This run uses the IHP SG13G2 PDK with a modified .lib file. The gates' delay, capacitance and power values were changed, so the results differ from those of the original IHP SG13G2. The other PDK files (.lef, .gds, wire RC) are unchanged.

## src/rtl/pc_redirect_ctrl_pkg.sv

```systemverilog
// rtl/pc_redirect_ctrl_pkg.sv - shared encodings for the PC redirect controller
// Purpose: PC-select codes, reset PC, controller state encoding and the
// default exception drain length used by pc_redirect_ctrl and its hold register.
package pc_redirect_ctrl_pkg;

  localparam logic [1:0] PC_SEL_PC_PLUS_4   = 2'b00;
  localparam logic [1:0] PC_SEL_BRANCH_JUMP = 2'b01;
  localparam logic [1:0] PC_SEL_JALR        = 2'b10;
  localparam logic [1:0] PC_SEL_EXCEPTION   = 2'b11;

  localparam logic [31:0] RESET_PC = 32'h0000_0000;

  localparam int DRAIN_CYCLES_DEF = 2;
  localparam int DRAIN_W          = 4;  // holds DRAIN_CYCLES up to 15

  typedef enum logic [1:0] {
    ST_RUN       = 2'd0,
    ST_HOLD      = 2'd1,
    ST_EXC_DRAIN = 2'd2,
    ST_EXC_ISSUE = 2'd3
  } state_t;

endpackage

```

## src/rtl/pc_redirect_ctrl_hold.sv

```systemverilog
// rtl/pc_redirect_ctrl_hold.sv - pending redirect kind/target register
// Purpose: remembers a redirect that arrived while fetch was stalled.
// Ports:
//   clk, rst           clock, asynchronous active-high reset
//   load               capture load_sel/load_target
//   clear              discard the pending redirect (wins over load)
//   load_sel[1:0]      PC-select code of the redirect being captured
//   load_target[31:0]  target of the redirect being captured
//   pend_sel[1:0]      held PC-select code (PC_SEL_PC_PLUS_4 when empty)
//   pend_target[31:0]  held target
module pc_redirect_hold
  import pc_redirect_ctrl_pkg::*;
(
  input  logic        clk,
  input  logic        rst,
  input  logic        load,
  input  logic        clear,
  input  logic [1:0]  load_sel,
  input  logic [31:0] load_target,
  output logic [1:0]  pend_sel,
  output logic [31:0] pend_target
);

  always_ff @(posedge clk or posedge rst) begin
    if (rst) begin
      pend_sel    <= PC_SEL_PC_PLUS_4;
      pend_target <= '0;
    end else if (clear) begin
      pend_sel    <= PC_SEL_PC_PLUS_4;
      pend_target <= '0;
    end else if (load) begin
      pend_sel    <= load_sel;
      pend_target <= load_target;
    end
  end

endmodule

```

## src/rtl/pc_redirect_ctrl.sv

```systemverilog
// rtl/pc_redirect_ctrl.sv - fetch PC redirect sequencing controller
// Purpose: merges branch/JAL, JALR and exception redirects with fetch and
// hazard stalls; drives the PC-select code, targets, IF stall and flushes.
// Ports:
//   clk, rst                        clock, asynchronous active-high reset
//   stall_req_i, imem_wait_i        external stall sources
//   br_jump_req_i/br_jump_target_i  taken branch or JAL from EX
//   jalr_req_i/jalr_target_i        JALR from EX
//   exc_req_i                       exception request pulse
//   pc_sel_o                        PC mux select
//   branch_jump_target_addr_o       branch/JAL target (0 when not selected)
//   jalr_target_addr_o              JALR target (0 when not selected)
//   stall_if_o, flush_if_o, flush_id_o  pipeline control
//   busy_o                          controller not in RUN
//   proto_err_o                     sticky: branch and JALR seen together
//   redirect_cnt_o                  saturating count of issued redirects
module pc_redirect_ctrl
  import pc_redirect_ctrl_pkg::*;
#(
  parameter int DRAIN_CYCLES = DRAIN_CYCLES_DEF,
  parameter int CNT_W        = 16
) (
  input  logic             clk,
  input  logic             rst,
  input  logic             stall_req_i,
  input  logic             imem_wait_i,
  input  logic             br_jump_req_i,
  input  logic [31:0]      br_jump_target_i,
  input  logic             jalr_req_i,
  input  logic [31:0]      jalr_target_i,
  input  logic             exc_req_i,
  output logic [1:0]       pc_sel_o,
  output logic [31:0]      branch_jump_target_addr_o,
  output logic [31:0]      jalr_target_addr_o,
  output logic             stall_if_o,
  output logic             flush_if_o,
  output logic             flush_id_o,
  output logic             busy_o,
  output logic             proto_err_o,
  output logic [CNT_W-1:0] redirect_cnt_o
);

  state_t             state, state_nxt;
  logic [DRAIN_W-1:0] drain_cnt;
  logic               ext_stall;
  logic [1:0]         req_sel;
  logic [31:0]        req_target;
  logic [1:0]         pend_sel;
  logic [31:0]        pend_target;
  logic [31:0]        sel_target;
  logic               hold_load, hold_clear, drain_load;

  assign ext_stall = stall_req_i | imem_wait_i;

  // Branch/JAL has priority over JALR when both are presented.
  assign req_sel    = br_jump_req_i ? PC_SEL_BRANCH_JUMP :
                      jalr_req_i    ? PC_SEL_JALR        : PC_SEL_PC_PLUS_4;
  assign req_target = br_jump_req_i ? br_jump_target_i : jalr_target_i;

  pc_redirect_hold u_hold (
    .clk         (clk),
    .rst         (rst),
    .load        (hold_load),
    .clear       (hold_clear),
    .load_sel    (req_sel),
    .load_target (req_target),
    .pend_sel    (pend_sel),
    .pend_target (pend_target)
  );

  // exc_req_i only steers next state and the hold/drain registers, never the
  // same-cycle select or flush outputs, so pc_sel_o has no path from it.
  always_comb begin
    state_nxt  = state;
    pc_sel_o   = PC_SEL_PC_PLUS_4;
    sel_target = '0;
    stall_if_o = ext_stall;
    flush_if_o = 1'b0;
    flush_id_o = 1'b0;
    hold_load  = 1'b0;
    hold_clear = 1'b0;
    drain_load = 1'b0;
    unique case (state)
      ST_RUN: begin
        if (req_sel != PC_SEL_PC_PLUS_4 && !ext_stall) begin
          pc_sel_o   = req_sel;
          sel_target = req_target;
          flush_if_o = 1'b1;
          flush_id_o = 1'b1;
        end
        if (exc_req_i) begin
          state_nxt  = ST_EXC_DRAIN;
          drain_load = 1'b1;
        end else if (req_sel != PC_SEL_PC_PLUS_4 && ext_stall) begin
          hold_load = 1'b1;
          state_nxt = ST_HOLD;
        end
      end
      ST_HOLD: begin
        if (!ext_stall) begin
          pc_sel_o   = pend_sel;
          sel_target = pend_target;
          flush_if_o = 1'b1;
          flush_id_o = 1'b1;
          hold_clear = 1'b1;
          state_nxt  = ST_RUN;
        end
        if (exc_req_i) begin
          hold_clear = 1'b1;
          drain_load = 1'b1;
          state_nxt  = ST_EXC_DRAIN;
        end
      end
      ST_EXC_DRAIN: begin
        stall_if_o = 1'b1;
        flush_if_o = 1'b1;
        flush_id_o = 1'b1;
        if (drain_cnt <= DRAIN_W'(1)) state_nxt = ST_EXC_ISSUE;
      end
      ST_EXC_ISSUE: begin
        if (!ext_stall) begin
          pc_sel_o   = PC_SEL_EXCEPTION;
          flush_if_o = 1'b1;
          state_nxt  = ST_RUN;
        end
      end
      default: state_nxt = ST_RUN;
    endcase
  end

  assign branch_jump_target_addr_o = (pc_sel_o == PC_SEL_BRANCH_JUMP) ? sel_target : '0;
  assign jalr_target_addr_o        = (pc_sel_o == PC_SEL_JALR)        ? sel_target : '0;
  assign busy_o                    = (state != ST_RUN);

  always_ff @(posedge clk or posedge rst) begin
    if (rst) begin
      state          <= ST_RUN;
      drain_cnt      <= '0;
      proto_err_o    <= 1'b0;
      redirect_cnt_o <= '0;
    end else begin
      state <= state_nxt;
      if (drain_load)
        drain_cnt <= DRAIN_W'(DRAIN_CYCLES);
      else if (state == ST_EXC_DRAIN && drain_cnt != '0)
        drain_cnt <= drain_cnt - DRAIN_W'(1);
      if (state == ST_RUN && br_jump_req_i && jalr_req_i)
        proto_err_o <= 1'b1;
      // Any non-sequential select is an issued redirect.
      if (pc_sel_o != PC_SEL_PC_PLUS_4 && redirect_cnt_o != '1)
        redirect_cnt_o <= redirect_cnt_o + CNT_W'(1);
    end
  end

endmodule
```

## config.mk

```make
export PLATFORM = ihp-sg13g2
export DESIGN_NAME = pc_redirect_ctrl
export DESIGN_NICKNAME = d
export VERILOG_FILES = /design/src/rtl/pc_redirect_ctrl_pkg.sv /design/src/rtl/pc_redirect_ctrl_hold.sv /design/src/rtl/pc_redirect_ctrl.sv
export SDC_FILE = /design/constraint.sdc
export NUM_CORES = 1
export LEC_CHECK = 0
export ABC_AREA = 1
export ABC_CLOCK_PERIOD_IN_PS = 2200
export BUFFER_PORTS_ARGS = -buffer_cell sg13g2_buf_2
export CORE_AREA = 24 24 133 179
export CTS_BUF_LIST = sg13g2_buf_16
export DETAILED_ROUTE_END_ITERATION = 6
export DIE_AREA = 0 0 157 203
export HOLD_SLACK_MARGIN = 0.02
export LIB_FILES = /design/modified/sg13g2_stdcell_typ_1p20V_25C.lib
export PLACE_DENSITY = 0.66
export SLEW_MARGIN = 20
export SYNTH_ARGS = -nofsm -noshare
export SYNTH_HDL_FRONTEND = slang
export SYNTH_SLANG_ARGS = --single-unit
```

## constraint.sdc

```tcl
create_clock -name clk -period 2.2 [get_ports clk]
set_input_delay 0.44 -clock clk [delete_from_list [all_inputs] [get_ports clk]]
set_output_delay 0.44 -clock clk [all_outputs]
set_load 0.01 [all_outputs]
```

## ihp-sg13g2_excerpts/config.mk

```make
# Excerpt of ihp-sg13g2/config.mk
# A value set with ?= is a default, which the design's own settings replace.
export DONT_USE_CELLS += \
sg13g2_lgcp_1 \
sg13g2_sighold \
sg13g2_slgcp_1 \
sg13g2_dfrbp_2
export IO_PLACER_V ?= Metal2
export IO_PLACER_H ?= Metal3
export MIN_ROUTING_LAYER    ?= Metal2
export MAX_ROUTING_LAYER    ?= Metal5
```

## ihp-sg13g2_excerpts/tech.lef

```lef
# Excerpt of ihp-sg13g2/lef/sg13g2_tech.lef
LAYER Metal1
  TYPE ROUTING ;
  DIRECTION HORIZONTAL ;
  PITCH 0.42 ;
  WIDTH 0.16 ;
END Metal1
LAYER Metal2
  TYPE ROUTING ;
  DIRECTION VERTICAL ;
  PITCH 0.48 ;
  WIDTH 0.20 ;
END Metal2
LAYER Metal3
  TYPE ROUTING ;
  DIRECTION HORIZONTAL ;
  PITCH 0.42 ;
  WIDTH 0.20 ;
END Metal3
LAYER Metal4
  TYPE ROUTING ;
  DIRECTION VERTICAL ;
  PITCH 0.48 ;
  WIDTH 0.20 ;
END Metal4
LAYER Metal5
  TYPE ROUTING ;
  DIRECTION HORIZONTAL ;
  PITCH 0.42 ;
  WIDTH 0.20 ;
END Metal5
# Excerpt of ihp-sg13g2/lef/sg13g2_stdcell.lef
SITE CoreSite
  CLASS CORE ;
  SIZE 0.48 BY 3.78 ;
END CoreSite
```

## ihp-sg13g2_excerpts/setRC.tcl

```tcl
# Excerpt of ihp-sg13g2/setRC.tcl
# Resistance in kohm and capacitance in pF, per um of wire. Final timing uses extracted values instead.
set_layer_rc -layer Metal2 -resistance 2.53519E-03 -capacitance 1.69121E-04
set_layer_rc -layer Metal3 -resistance 1.54329E-03 -capacitance 1.82832E-04
set_layer_rc -layer Metal4 -resistance 6.31424E-04 -capacitance 1.66454E-04
set_layer_rc -layer Metal5 -resistance 6.84051E-04 -capacitance 8.57431E-05
set_wire_rc -signal -resistance 2.07259E-03 -capacitance 1.73072E-04
set_wire_rc -clock -resistance 2.48603E-03 -capacitance 1.44812E-04
```

## ihp-sg13g2_excerpts/modified/cells.lib

```liberty
/* modified .lib (not the original values) */
/* Excerpt of the modified library that the flow read. Cells: for some kinds of gate, the type with
   the most total area after synthesis. It also covers part of the worst setup path after layout.
   Delay tables are given for some arcs of that path, cut to the rows and columns near its slews and
   loads. Where several tables fit an arc's edges, the slowest sets its delay; tables that set no
   delay on this path are left out. The other tables are samples, cut to their first index points.
   Other cells, attributes and tables are omitted. */
/* /design/modified/sg13g2_stdcell_typ_1p20V_25C.lib (modified) */
library (sg13g2_stdcell_typ_1p20V_25C) {
  delay_model : table_lookup;
  capacitive_load_unit (1,pf);
  leakage_power_unit : "1pW";
  time_unit : "1ns";
  voltage_unit : "1V";
  nom_voltage : 1.2;
  power_lut_template (POWER_7x7ds1) {
    variable_1 : input_transition_time;
    variable_2 : total_output_net_capacitance;
  }
  lu_table_template (TIMING_DELAY_7x7ds1) {
    variable_1 : input_net_transition;
    variable_2 : total_output_net_capacitance;
  }
  power_lut_template (passive_POWER_7x1ds1) {
    variable_1 : input_transition_time;
  }
  cell (sg13g2_a22oi_1) {
    area : 10.8486;
    cell_leakage_power : 131.922;
    pin (Y) {
      direction : "output";
      function : "!((A1*A2)+(B1*B2))";
      max_capacitance : 0.3;
      timing () {
        related_pin : "A2";
        timing_sense : negative_unate;
        timing_type : combinational;
        when : "(A1 * B1)";
        cell_fall (TIMING_DELAY_7x7ds1) {
          index_1 ("0.0966, 0.174, 0.3294");
          index_2 ("0.001, 0.0234");
          values ( \
            "0.0667854, 0.153581", \
            "0.0842428, 0.181342", \
            "0.109188, 0.227251" \
          );
        }
      }
    }
    pin (A1) {
      direction : "input";
      capacitance : 0.00245185;
    }
    pin (A2) {
      direction : "input";
      capacitance : 0.0024456;
    }
    pin (B1) {
      direction : "input";
      capacitance : 0.00239992;
    }
    pin (B2) {
      direction : "input";
      capacitance : 0.00238216;
    }
  }
  cell (sg13g2_and2_1) {
    area : 9.072;
    cell_leakage_power : 159.628;
    pin (X) {
      direction : "output";
      function : "(A*B)";
      max_capacitance : 0.3;
      timing () {
        related_pin : "A";
        timing_sense : positive_unate;
        timing_type : combinational;
        cell_rise (TIMING_DELAY_7x7ds1) {
          index_1 ("0.0186, 0.0966, 0.174");
          index_2 ("0.001, 0.0234");
          values ( \
            "0.0404415, 0.0824", \
            "0.0600772, 0.102629", \
            "0.0729627, 0.116019" \
          );
        }
      }
    }
    pin (A) {
      direction : "input";
      capacitance : 0.00211032;
    }
    pin (B) {
      direction : "input";
      capacitance : 0.00210498;
    }
  }
  cell (sg13g2_buf_1) {
    area : 7.2576;
    cell_leakage_power : 70.6029;
    pin (X) {
      direction : "output";
      function : "A";
      max_capacitance : 0.3;
    }
    pin (A) {
      direction : "input";
      capacitance : 0.00165227;
    }
  }
  cell (sg13g2_buf_2) {
    area : 9.072;
    pin (X) {
      direction : "output";
      function : "A";
      max_capacitance : 0.6;
      timing () {
        related_pin : "A";
        timing_sense : positive_unate;
        timing_type : combinational;
        cell_rise (TIMING_DELAY_7x7ds1) {
          index_1 ("0.0186, 0.0966, 0.174");
          index_2 ("0.001, 0.0468, 0.078");
          values ( \
            "0.0493401, 0.111058, 0.149571", \
            "0.0822874, 0.144956, 0.183427", \
            "0.103605, 0.167578, 0.206107" \
          );
        }
      }
    }
    pin (A) {
      direction : "input";
      capacitance : 0.00191206;
    }
  }
  cell (sg13g2_dfrbpq_1) {
    area : 48.9888;
    cell_leakage_power : 490.095;
    pin (Q) {
      direction : "output";
      function : "IQ";
      max_capacitance : 0.3;
      timing () {
        related_pin : "CLK";
        timing_sense : non_unate;
        timing_type : rising_edge;
        cell_rise (TIMING_DELAY_7x7ds1) {
          index_1 ("0.0186, 0.0966, 0.174");
          index_2 ("0.001, 0.0234");
          values ( \
            "0.110982, 0.157305", \
            "0.137657, 0.184388", \
            "0.155882, 0.202527" \
          );
        }
      }
    }
    pin (CLK) {
      direction : "input";
      capacitance : 0.00185569;
      internal_power () {
        rise_power (passive_POWER_7x1ds1) {
          index_1 ("0.0186, 0.0966");
          values ( \
            "0.0148027, 0.0142851" \
          );
        }
      }
    }
    pin (D) {
      direction : "input";
      capacitance : 0.000951145;
    }
    pin (RESET_B) {
      direction : "input";
      capacitance : 0.00340806;
    }
    ff (IQ,IQN) {
      clear : "RESET_B'";
      clocked_on : "CLK";
      next_state : "D";
    }
  }
  cell (sg13g2_inv_1) {
    area : 5.4432;
    cell_leakage_power : 43.4722;
    pin (Y) {
      direction : "output";
      function : "!(A)";
      max_capacitance : 0.3;
      timing () {
        related_pin : "A";
        timing_sense : negative_unate;
        timing_type : combinational;
        cell_fall (TIMING_DELAY_7x7ds1) {
          index_1 ("0.0186, 0.0966");
          index_2 ("0.001, 0.0234");
          values ( \
            "0.0109361, 0.0396815", \
            "0.0218263, 0.0648175" \
          );
        }
      }
    }
    pin (A) {
      direction : "input";
      capacitance : 0.00215059;
    }
  }
  cell (sg13g2_mux2_1) {
    area : 18.144;
    cell_leakage_power : 216.778;
    pin (X) {
      direction : "output";
      function : "(!S*A0)+(S*A1)";
      max_capacitance : 0.3;
      timing () {
        related_pin : "A0";
        timing_sense : positive_unate;
        timing_type : combinational;
        cell_rise (TIMING_DELAY_7x7ds1) {
          index_1 ("0.0186, 0.0966, 0.174");
          index_2 ("0.001, 0.0234, 0.039");
          values ( \
            "0.0692086, 0.131073, 0.169959", \
            "0.100319, 0.162475, 0.201445", \
            "0.121489, 0.184428, 0.223523" \
          );
        }
      }
      internal_power () {
        related_pin : "S";
        rise_power (POWER_7x7ds1) {
          index_1 ("0.0186, 0.0966, 0.174");
          index_2 ("0.001, 0.0234");
          values ( \
            "0.012889, 0.0134295", \
            "0.0127593, 0.0132724", \
            "0.012715, 0.0131275" \
          );
        }
      }
    }
    pin (A0) {
      direction : "input";
      capacitance : 0.00208541;
    }
    pin (A1) {
      direction : "input";
      capacitance : 0.00216346;
    }
    pin (S) {
      direction : "input";
      capacitance : 0.00378773;
    }
  }
  cell (sg13g2_nand2_1) {
    area : 7.2576;
    cell_leakage_power : 52.8096;
    pin (Y) {
      direction : "output";
      function : "!(A*B)";
      max_capacitance : 0.3;
      timing () {
        related_pin : "A";
        timing_sense : negative_unate;
        timing_type : combinational;
        cell_rise (TIMING_DELAY_7x7ds1) {
          index_1 ("0.0186, 0.0966, 0.174");
          index_2 ("0.001, 0.0234, 0.039");
          values ( \
            "0.0193103, 0.0738313, 0.110582", \
            "0.0371498, 0.110086, 0.148147", \
            "0.0460524, 0.138812, 0.181419" \
          );
        }
      }
    }
    pin (A) {
      direction : "input";
      capacitance : 0.00245304;
    }
    pin (B) {
      direction : "input";
      capacitance : 0.0025314;
    }
  }
  cell (sg13g2_nor2_1) {
    area : 7.2576;
    cell_leakage_power : 56.388;
    pin (Y) {
      direction : "output";
      function : "!(A+B)";
      max_capacitance : 0.3;
      timing () {
        related_pin : "B";
        timing_sense : negative_unate;
        timing_type : combinational;
        cell_rise (TIMING_DELAY_7x7ds1) {
          index_1 ("0.0186, 0.0966");
          index_2 ("0.001, 0.0234, 0.039");
          values ( \
            "0.022684, 0.107446, 0.165105", \
            "0.0373237, 0.13004, 0.187764" \
          );
        }
      }
      internal_power () {
        related_pin : "B";
        rise_power (POWER_7x7ds1) {
          index_1 ("0.0186, 0.0966, 0.174");
          index_2 ("0.001, 0.0234");
          values ( \
            "0.00283408, 0.00336417", \
            "0.00272824, 0.0030428", \
            "0.00292375, 0.00301473" \
          );
        }
      }
    }
    pin (A) {
      direction : "input";
      capacitance : 0.00301027;
    }
    pin (B) {
      direction : "input";
      capacitance : 0.00288987;
    }
  }
  cell (sg13g2_o21ai_1) {
    area : 9.072;
    cell_leakage_power : 78.5168;
    pin (Y) {
      direction : "output";
      function : "!((A1+A2)*B1)";
      max_capacitance : 0.3;
      timing () {
        related_pin : "A1";
        timing_sense : negative_unate;
        timing_type : combinational;
        cell_rise (TIMING_DELAY_7x7ds1) {
          index_1 ("0.0186, 0.0966");
          index_2 ("0.001, 0.0234");
          values ( \
            "0.0474575, 0.158775", \
            "0.0676973, 0.181783" \
          );
        }
      }
    }
    pin (A1) {
      direction : "input";
      capacitance : 0.00279839;
    }
    pin (A2) {
      direction : "input";
      capacitance : 0.0027727;
    }
    pin (B1) {
      direction : "input";
      capacitance : 0.00266399;
    }
  }
  cell (sg13g2_xnor2_1) {
    area : 14.5152;
    cell_leakage_power : 220.087;
    pin (Y) {
      direction : "output";
      function : "!(A^B)";
      max_capacitance : 0.3;
      timing () {
        related_pin : "A";
        timing_sense : non_unate;
        timing_type : combinational;
        cell_rise (TIMING_DELAY_7x7ds1) {
          index_1 ("0.0186, 0.0966, 0.174");
          index_2 ("0.001, 0.0234");
          values ( \
            "0.027742, 0.0950716", \
            "0.0417883, 0.111477", \
            "0.0505141, 0.125647" \
          );
        }
      }
    }
    pin (A) {
      direction : "input";
      capacitance : 0.00477852;
    }
    pin (B) {
      direction : "input";
      capacitance : 0.00432506;
    }
  }
}
```

The following results are with the modified .lib, not the original.
; ---- Word level (Yosys, flattened, before mapping)
; Index checks and enable logic that the tools add are counted.
[op_classes]
addsub = 2
multipliers = 0
div = 0
magnitude_cmp = 1
eq_ne = 8
shifts = 0
mux = 36
bitwise = 1
reduce_logical = 17
[op_table]
columns = operator, n
row1 = two-way mux 32 bit, 7
row2 = one-hot mux 32 bit (2 select lines), 1
row3 = two-way mux 2 bit, 12
row4 = adder 16 x 1 -> 16 bit (second input constant), 1
row5 = != test 16 bit (second input constant), 1
row6 = two-way mux 1 bit, 10
row7 = nonzero test 2 bit, 5
row8 = two-way mux 4 bit, 2
row9 = one-hot mux 2 bit (4 select lines), 1
row10 = == test 2 bit (second input constant), 3
row11 = logical AND 1 bit, 6
row12 = one-hot mux 1 bit (3 select lines), 2
row13 = one-hot mux 2 bit (3 select lines), 1
row14 = == test 2 x 1 -> 1 bit (second input constant), 2
row15 = <= comparator 4 x 1 -> 1 bit (second input constant), 1
row16 = nonzero test 4 bit, 1
row17 = OR reduction 2 bit, 2
row18 = subtractor 4 x 1 -> 4 bit (second input constant), 1
row19 = != test 3 bit (second input constant), 1
row20 = logical NOT 2 bit, 1
row21 = != test 2 bit (second input constant), 1
row22 = AND reduction 2 bit, 1
row23 = logical NOT 1 bit, 1
row24 = bitwise OR 1 bit, 1
[word_totals]
register_bits = 57
latchBits = 0
mem_bits_rw = 0
romBits = 0
in_bits = 71
out_inout_bits = 87
word_cells = 71
n_memories = 0

; ---- Logic depth before layout (Yosys ltp)
[depth]
ltp_word = 9
mapped_depth = 12

; ---- By module
; Synthesis repeated with hierarchy kept, for this count alone.
[unflattened]
hier_cells = 555
area_unflattened_um2 = 7426.9
[modules_own_cells]
columns = module, n_inst, cells_each, area_each_um2, seq_area_each_um2
row1 = pc_redirect_ctrl, 1, 319, 3981.4, 1126.7
row2 = pc_redirect_hold, 1, 236, 3445.5, 1665.6

; ---- Worst setup path after synthesis
; OpenSTA, ideal clock, no wires.
[synth_path]
path_type = input to output
startpoint = input port br_jump_req_i
endpoint = output port branch_jump_target_addr_o[10]
t_arrival_ns = 1.036
required_time_ns = 1.760
slack_ns = 0.724
path_stages = 6
path_buffers = 2
cell_sequence = buf_1 a22oi_1 nor2_1 nand2_1 buf_1 nor2_1
[synth_via]
elab_chain_cells = 7
elab_cells_between_ends = 10
classes_between = 1 x eq/ne / 7 x mux / 2 x reduce/logical
[synth_lines]
columns = item, line
row1 = "start, declared", pc_redirect_ctrl.sv:27  ; input logic br_jump_req_i,
row2 = two-way mux 2 bit *, pc_redirect_ctrl.sv:56  ; assign req_sel = br_jump_req_i ? PC_SEL_BRANCH_JUMP :
row3 = nonzero test 2 bit, pc_redirect_ctrl.sv:85  ; if (req_sel != PC_SEL_PC_PLUS_4 && !ext_stall) begin
row4 = logical AND 1 bit, pc_redirect_ctrl.sv:85
row5 = two-way mux 2 bit *, pc_redirect_ctrl.sv:85
row6 = one-hot mux 2 bit (3 select lines) *, pc_redirect_ctrl.sv:83  ; unique case (state)
row7 = named net pc_sel_o[0], pc_redirect_ctrl.sv:32  ; output logic [1:0] pc_sel_o,
row8 = == test 2 x 1 -> 1 bit *, pc_redirect_ctrl.sv:131  ; assign branch_jump_target_addr_o = (pc_sel_o == PC_SEL_BRANCH_JUMP) ? sel_target : '0;
row9 = two-way mux 32 bit *, pc_redirect_ctrl.sv:131
row10 = "end, declared", pc_redirect_ctrl.sv:33  ; output logic [31:0] branch_jump_target_addr_o,
; Mark *: on every way through the listed nets, which the timed path passes. The rest lies on a longest branch.

; ---- Final worst setup path
[layout_path]
startpoint = input port stall_req_i
endpoint = output port jalr_target_addr_o[15]
[layout_via]
elab_chain_cells = 7
elab_cells_between_ends = 12
classes_between = 1 x eq/ne / 8 x mux / 1 x bitwise / 2 x reduce/logical
[layout_lines]
columns = item, line
row1 = "start, declared", pc_redirect_ctrl.sv:25  ; input logic stall_req_i,
row2 = bitwise OR 1 bit *, pc_redirect_ctrl.sv:53  ; assign ext_stall = stall_req_i | imem_wait_i;
row3 = logical NOT 1 bit, -
row4 = logical AND 1 bit, pc_redirect_ctrl.sv:85
row5 = two-way mux 2 bit, pc_redirect_ctrl.sv:85
row6 = one-hot mux 2 bit (3 select lines), pc_redirect_ctrl.sv:83
row7 = == test 2 bit, pc_redirect_ctrl.sv:132  ; assign jalr_target_addr_o = (pc_sel_o == PC_SEL_JALR) ? sel_target : '0;
row8 = two-way mux 32 bit *, pc_redirect_ctrl.sv:132
row9 = "end, declared", pc_redirect_ctrl.sv:34  ; output logic [31:0] jalr_target_addr_o,
; Every way passes the cells marked *; elsewhere a longest branch is shown, timed or not.

; ---- Use of the excerpt's cells after synthesis
[synth_cell_usage]
columns = cell_type, n, area_um2
row1 = dfrbpq_1, 57, 2792.4
row2 = nor2_1, 101, 733.0
row3 = mux2_1, 32, 580.6
row4 = a22oi_1, 33, 358.0
row5 = inv_1, 65, 353.8
row6 = o21ai_1, 34, 308.4
row7 = nand2_1, 41, 297.6
row8 = buf_1, 26, 188.7
row9 = xnor2_1, 8, 116.1
row10 = and2_1, 2, 18.1
row11 = other types (13), 68, 743.9
row12 = total, 467, 6490.7

; ---- Slew, load and delay along the final worst setup path
; With extracted wires. A load is pins plus wire; the timer also models wire resistance, so a delay can differ from the table's value at that load.
[layout_path_start]
path_type = input to output
port_arrival_ns = 0.4400
[layout_path_arcs]
columns = cell_type, arc, edge_in_out, wire_delay_in_ns, input_slew_ns, output_load_pF, cell_delay_ns
row1 = buf_2, A to X, fall to fall, 0.0000, 0.0001, 0.0039, 0.0495
row2 = nor2_1, A to Y, fall to rise, 0.0000, 0.0168, 0.0133, 0.0724
row3 = inv_1, A to Y, rise to fall, 0.0001, 0.0789, 0.0074, 0.0306
row4 = nor2_1, B to Y, fall to rise, 0.0000, 0.0214, 0.0114, 0.0628
row5 = inv_1, A to Y, rise to fall, 0.0001, 0.0695, 0.0096, 0.0327
row6 = nor2_1, B to Y, fall to rise, 0.0001, 0.0243, 0.0295, 0.1315
row7 = buf_1, A to X, rise to rise, 0.0002, 0.1621, 0.0323, 0.1689
row8 = buf_1, A to X, rise to rise, 0.0009, 0.1215, 0.0280, 0.1486
row9 = a22oi_1, A2 to Y, rise to fall, 0.0004, 0.1061, 0.0086, 0.0986
row10 = nor2_1, B to Y, fall to rise, 0.0000, 0.0676, 0.0071, 0.0563
row11 = buf_2, A to X, rise to rise, 0.0001, 0.0522, 0.0159, 0.0836
[layout_capture]
t_arrival_ns = 1.3779
required_time_ns = 1.7600
slack_ns = 0.3821

The following results are with the modified .lib, not the original.
==> flow_summary.ini <==
[cts]
cts_buffer_depth = 2
clk_pin_slew_ns = 0.02
cts_hold_buf = 0
root_buffer = buf_16
post-cts-setup-buffers = 0
cts_buffers = 17
cts_tree = built
ctsHtreeMaxLevel = 4
cts_resized = 0
clock-sinks = 57
insertion_delay_ns = 0.16

[outcome]
status = finished, violations left
violations = fanout limit

[layout]
diodes = 0
utilization_pct = 53.7
stdcell_area_um2 = 8850
area_delta_synth_final_pct = 36.2
drive_gt1_share_pct = 27.9
nets = 736

[global_route]
grt_pass1_vias = 3826
antenna_found_initial = 0
overflow = 0
grt_max_degree = 17
grt_use_total_pct = 7.50
grt_pass1_wl_um = 26600

[power_and_ir_drop]
power_per_cell_area_nw_per_um2 = 633
p_total_w = 0.00560
leakagePower_nw = 454
max-vdd-ir-drop_uv = 9770

[placed_design]
post-dp-hpwl_um = 14900
place_area_um2 = 8040
gp_congestion = 0.547
port_buffers = 157

[setup_path]
arrival_ns = 1.38
reg2reg_from = redirect_cnt_o[0]$_DFFE_PP0P_
crit_fanout = 8
worstSetupStartpoint = stall_req_i
slowest_stage = buf_1
criticalPathCategory = in -> out
critical_path.endpoint_type = output pin
path_cells = buf_2 -> nor2_1 -> inv_1 -> nor2_1 -> inv_1 -> nor2_1 -> buf_1 -> buf_1 -> a22oi_1 -> nor2_1 -> buf_2
cp-start-kind = input pin
crit_top_cell = nor2_1
crit_path_max_incr_delay_ns = 0.17
cp_data_required_time_ns = 1.76

[yosys]
synth-seq-cells = 57
ys_seq_area_share_pct = 43.0
syn-num-nets = 538
synth_warnings = 1
synth_cell_type_count = 23
avgSynthCellArea_um2 = 13.9
syn_inst = 467
syn_area_um2 = 6490

[sta]
fanout_violations = 1
max_clock_freq_ghz = 0.550
hold_violations = 0
tns_ns = 0
fin_crit_ns = 1.82
slew_headroom_pct = 89.2
setup_viol = 0
period_share_pct = 82.6
worstMarginPinSlew_ns = 0.272
rsz0062_at_grt = no
finClkSkew_ns = 0.00275
final_max_slew_viol_count = 0

[run]
drv_cap = 0

[die]
core_um2 = 16500
n_tap_cell = 0
die_w_um = 157
io-pin-count = 158
rows = 40
die_area_um2 = 31900
die_h_um = 203
initial_utilization_pct = 39.4

[min_path]
hp-class = reg -> reg
worstHoldStart = drain_cnt[3]$_DFFE_PP0P_

[drt]
detail-route-antenna-nets = 0
drc = 0
wire_per_inst_um = 26.4
wl_metal4_um = 368
vias_per_cell = 5.57
maxUsedRoutingLayer = Metal4
num_vias = 3734
wl_metal3_um = 7240
drtIter0Drc = 147
first_pass_iters = 4
routedLengthmetal2_um = 10100
wirelength_um = 17700
final cells by class:
type,count,area (um2)
Clock inverter,7,38.1
Fill cell,995,7630
Timing Repair Buffer,208,1800
Multi-Input combinational cell,316,3090
Sequential cell,57,2790
Inverter,65,354
Clock buffer,17,771
per-stage QoR:
step	std cells	worst slack [ns]	hold slack (ns)
after floorplan	467	0.724	0.168
after detailed placement	646	0.372	0.178
after CTS	670	0.365	0.182
after global routing	670	0.271	0.196
after global placement	646	0.414	0.178
final	670	0.382	0.180
cell usage in the layout, fill, tap and decap left out, types with 2 or more instances in the layout:
| cell type | synthesis | routed |
|---|---|---|
| buf_2 | 0 | 162 |
| nor2_1 | 101 | 101 |
| inv_1 | 65 | 72 |
| dfrbpq_1 | 57 | 57 |
| buf_1 | 26 | 46 |
| nand2_1 | 41 | 41 |
| o21ai_1 | 34 | 34 |
| a22oi_1 | 33 | 33 |
| mux2_1 | 32 | 32 |
| nor3_1 | 31 | 31 |
| buf_16 | 0 | 17 |
| xnor2_1 | 8 | 8 |
| nand3_1 | 6 | 6 |
| a21oi_1 | 5 | 5 |
| nor3_2 | 5 | 5 |
| xor2_1 | 5 | 5 |
| nor2b_1 | 4 | 4 |
| nor2_2 | 2 | 2 |
| and2_1 | 2 | 2 |
| nand2b_1 | 2 | 2 |
| nand3b_1 | 2 | 2 |
Yosys cell counts (all sizes together):
cell / instances / area share (%)
nand3: 6 / 0.84
nand2b: 2 / 0.28
o21ai: 34 / 4.8
a22oi: 33 / 5.5
and2: 2 / 0.28
nor4: 1 / 0.17
nor2b: 4 / 0.56
mux2: 32 / 8.9
dfrbpq: 57 / 43
nand3b: 2 / 0.39
xnor2: 8 / 1.8
nor2: 103 / 12
a221oi: 1 / 0.22
nor3: 36 / 5.6
a21oi: 5 / 0.70
nand2: 42 / 4.8
xor2: 5 / 1.1
inv: 65 / 5.5
buf: 29 / 4.0
final timing paths:
path | cells after the start | end | slack (ns)
min in group asynchronous | 2 | u_hold.pend_target[23]$_DFFE_PP0P_ | 0.47
worst min register to register | 2 | drain_cnt[3]$_DFFE_PP0P_ | 0.18
worst max register to register | 11 | redirect_cnt_o[6]$_DFFE_PP0P_ | 0.89
worst max-delay path | 11 | jalr_target_addr_o[15] | 0.38
worst min-delay path | 2 | drain_cnt[3]$_DFFE_PP0P_ | 0.18
max in group asynchronous | 5 | redirect_cnt_o[1]$_DFFE_PP0P_ | 1.29
report_power, final:
group | switching [W] | total [W] | internal, W
Clock | 0.000309 | 0.00169 | 0.00138
Sequential | 0.000165 | 0.00276 | 0.00259
Combinational | 0.000600 | 0.00115 | 0.000552
sequential cells by signal (all words and copies together) (netlist names):
name	cells
state	2
u_hold.pend_sel	2
proto_err_o	1
u_hold.pend_target	32
redirect_cnt_o	16
drain_cnt	4
cell families after synthesis:
group | count (synthesis) | share of synthesized area, %
xor gates and xnor gates | 13 | 2.91
AOI/OAI and AO/OA | 73 | 11.2
muxes | 32 | 8.95
DFF | 57 | 43.0
buffers and inverters | 94 | 9.45
and+or+nand+nor | 198 | 24.5
per-layer routing:
metal   vias to the layer above  track usage [%]
Metal5                        -                0
Metal4                        0                0
Metal3                       80             10.9
Metal2                     1693             19.9
Metal1                     1961                -
worst max-delay path: cells and delay by family:
| kind | cells | cell delay [ns] |
|---|---|---|
| AOI/OAI and AO/OA | 1 | 0.10 |
| buffers and inverters | 6 | 0.51 |
| and+or+nand+nor | 4 | 0.32 |
Power figures use the tool's default switching activity.
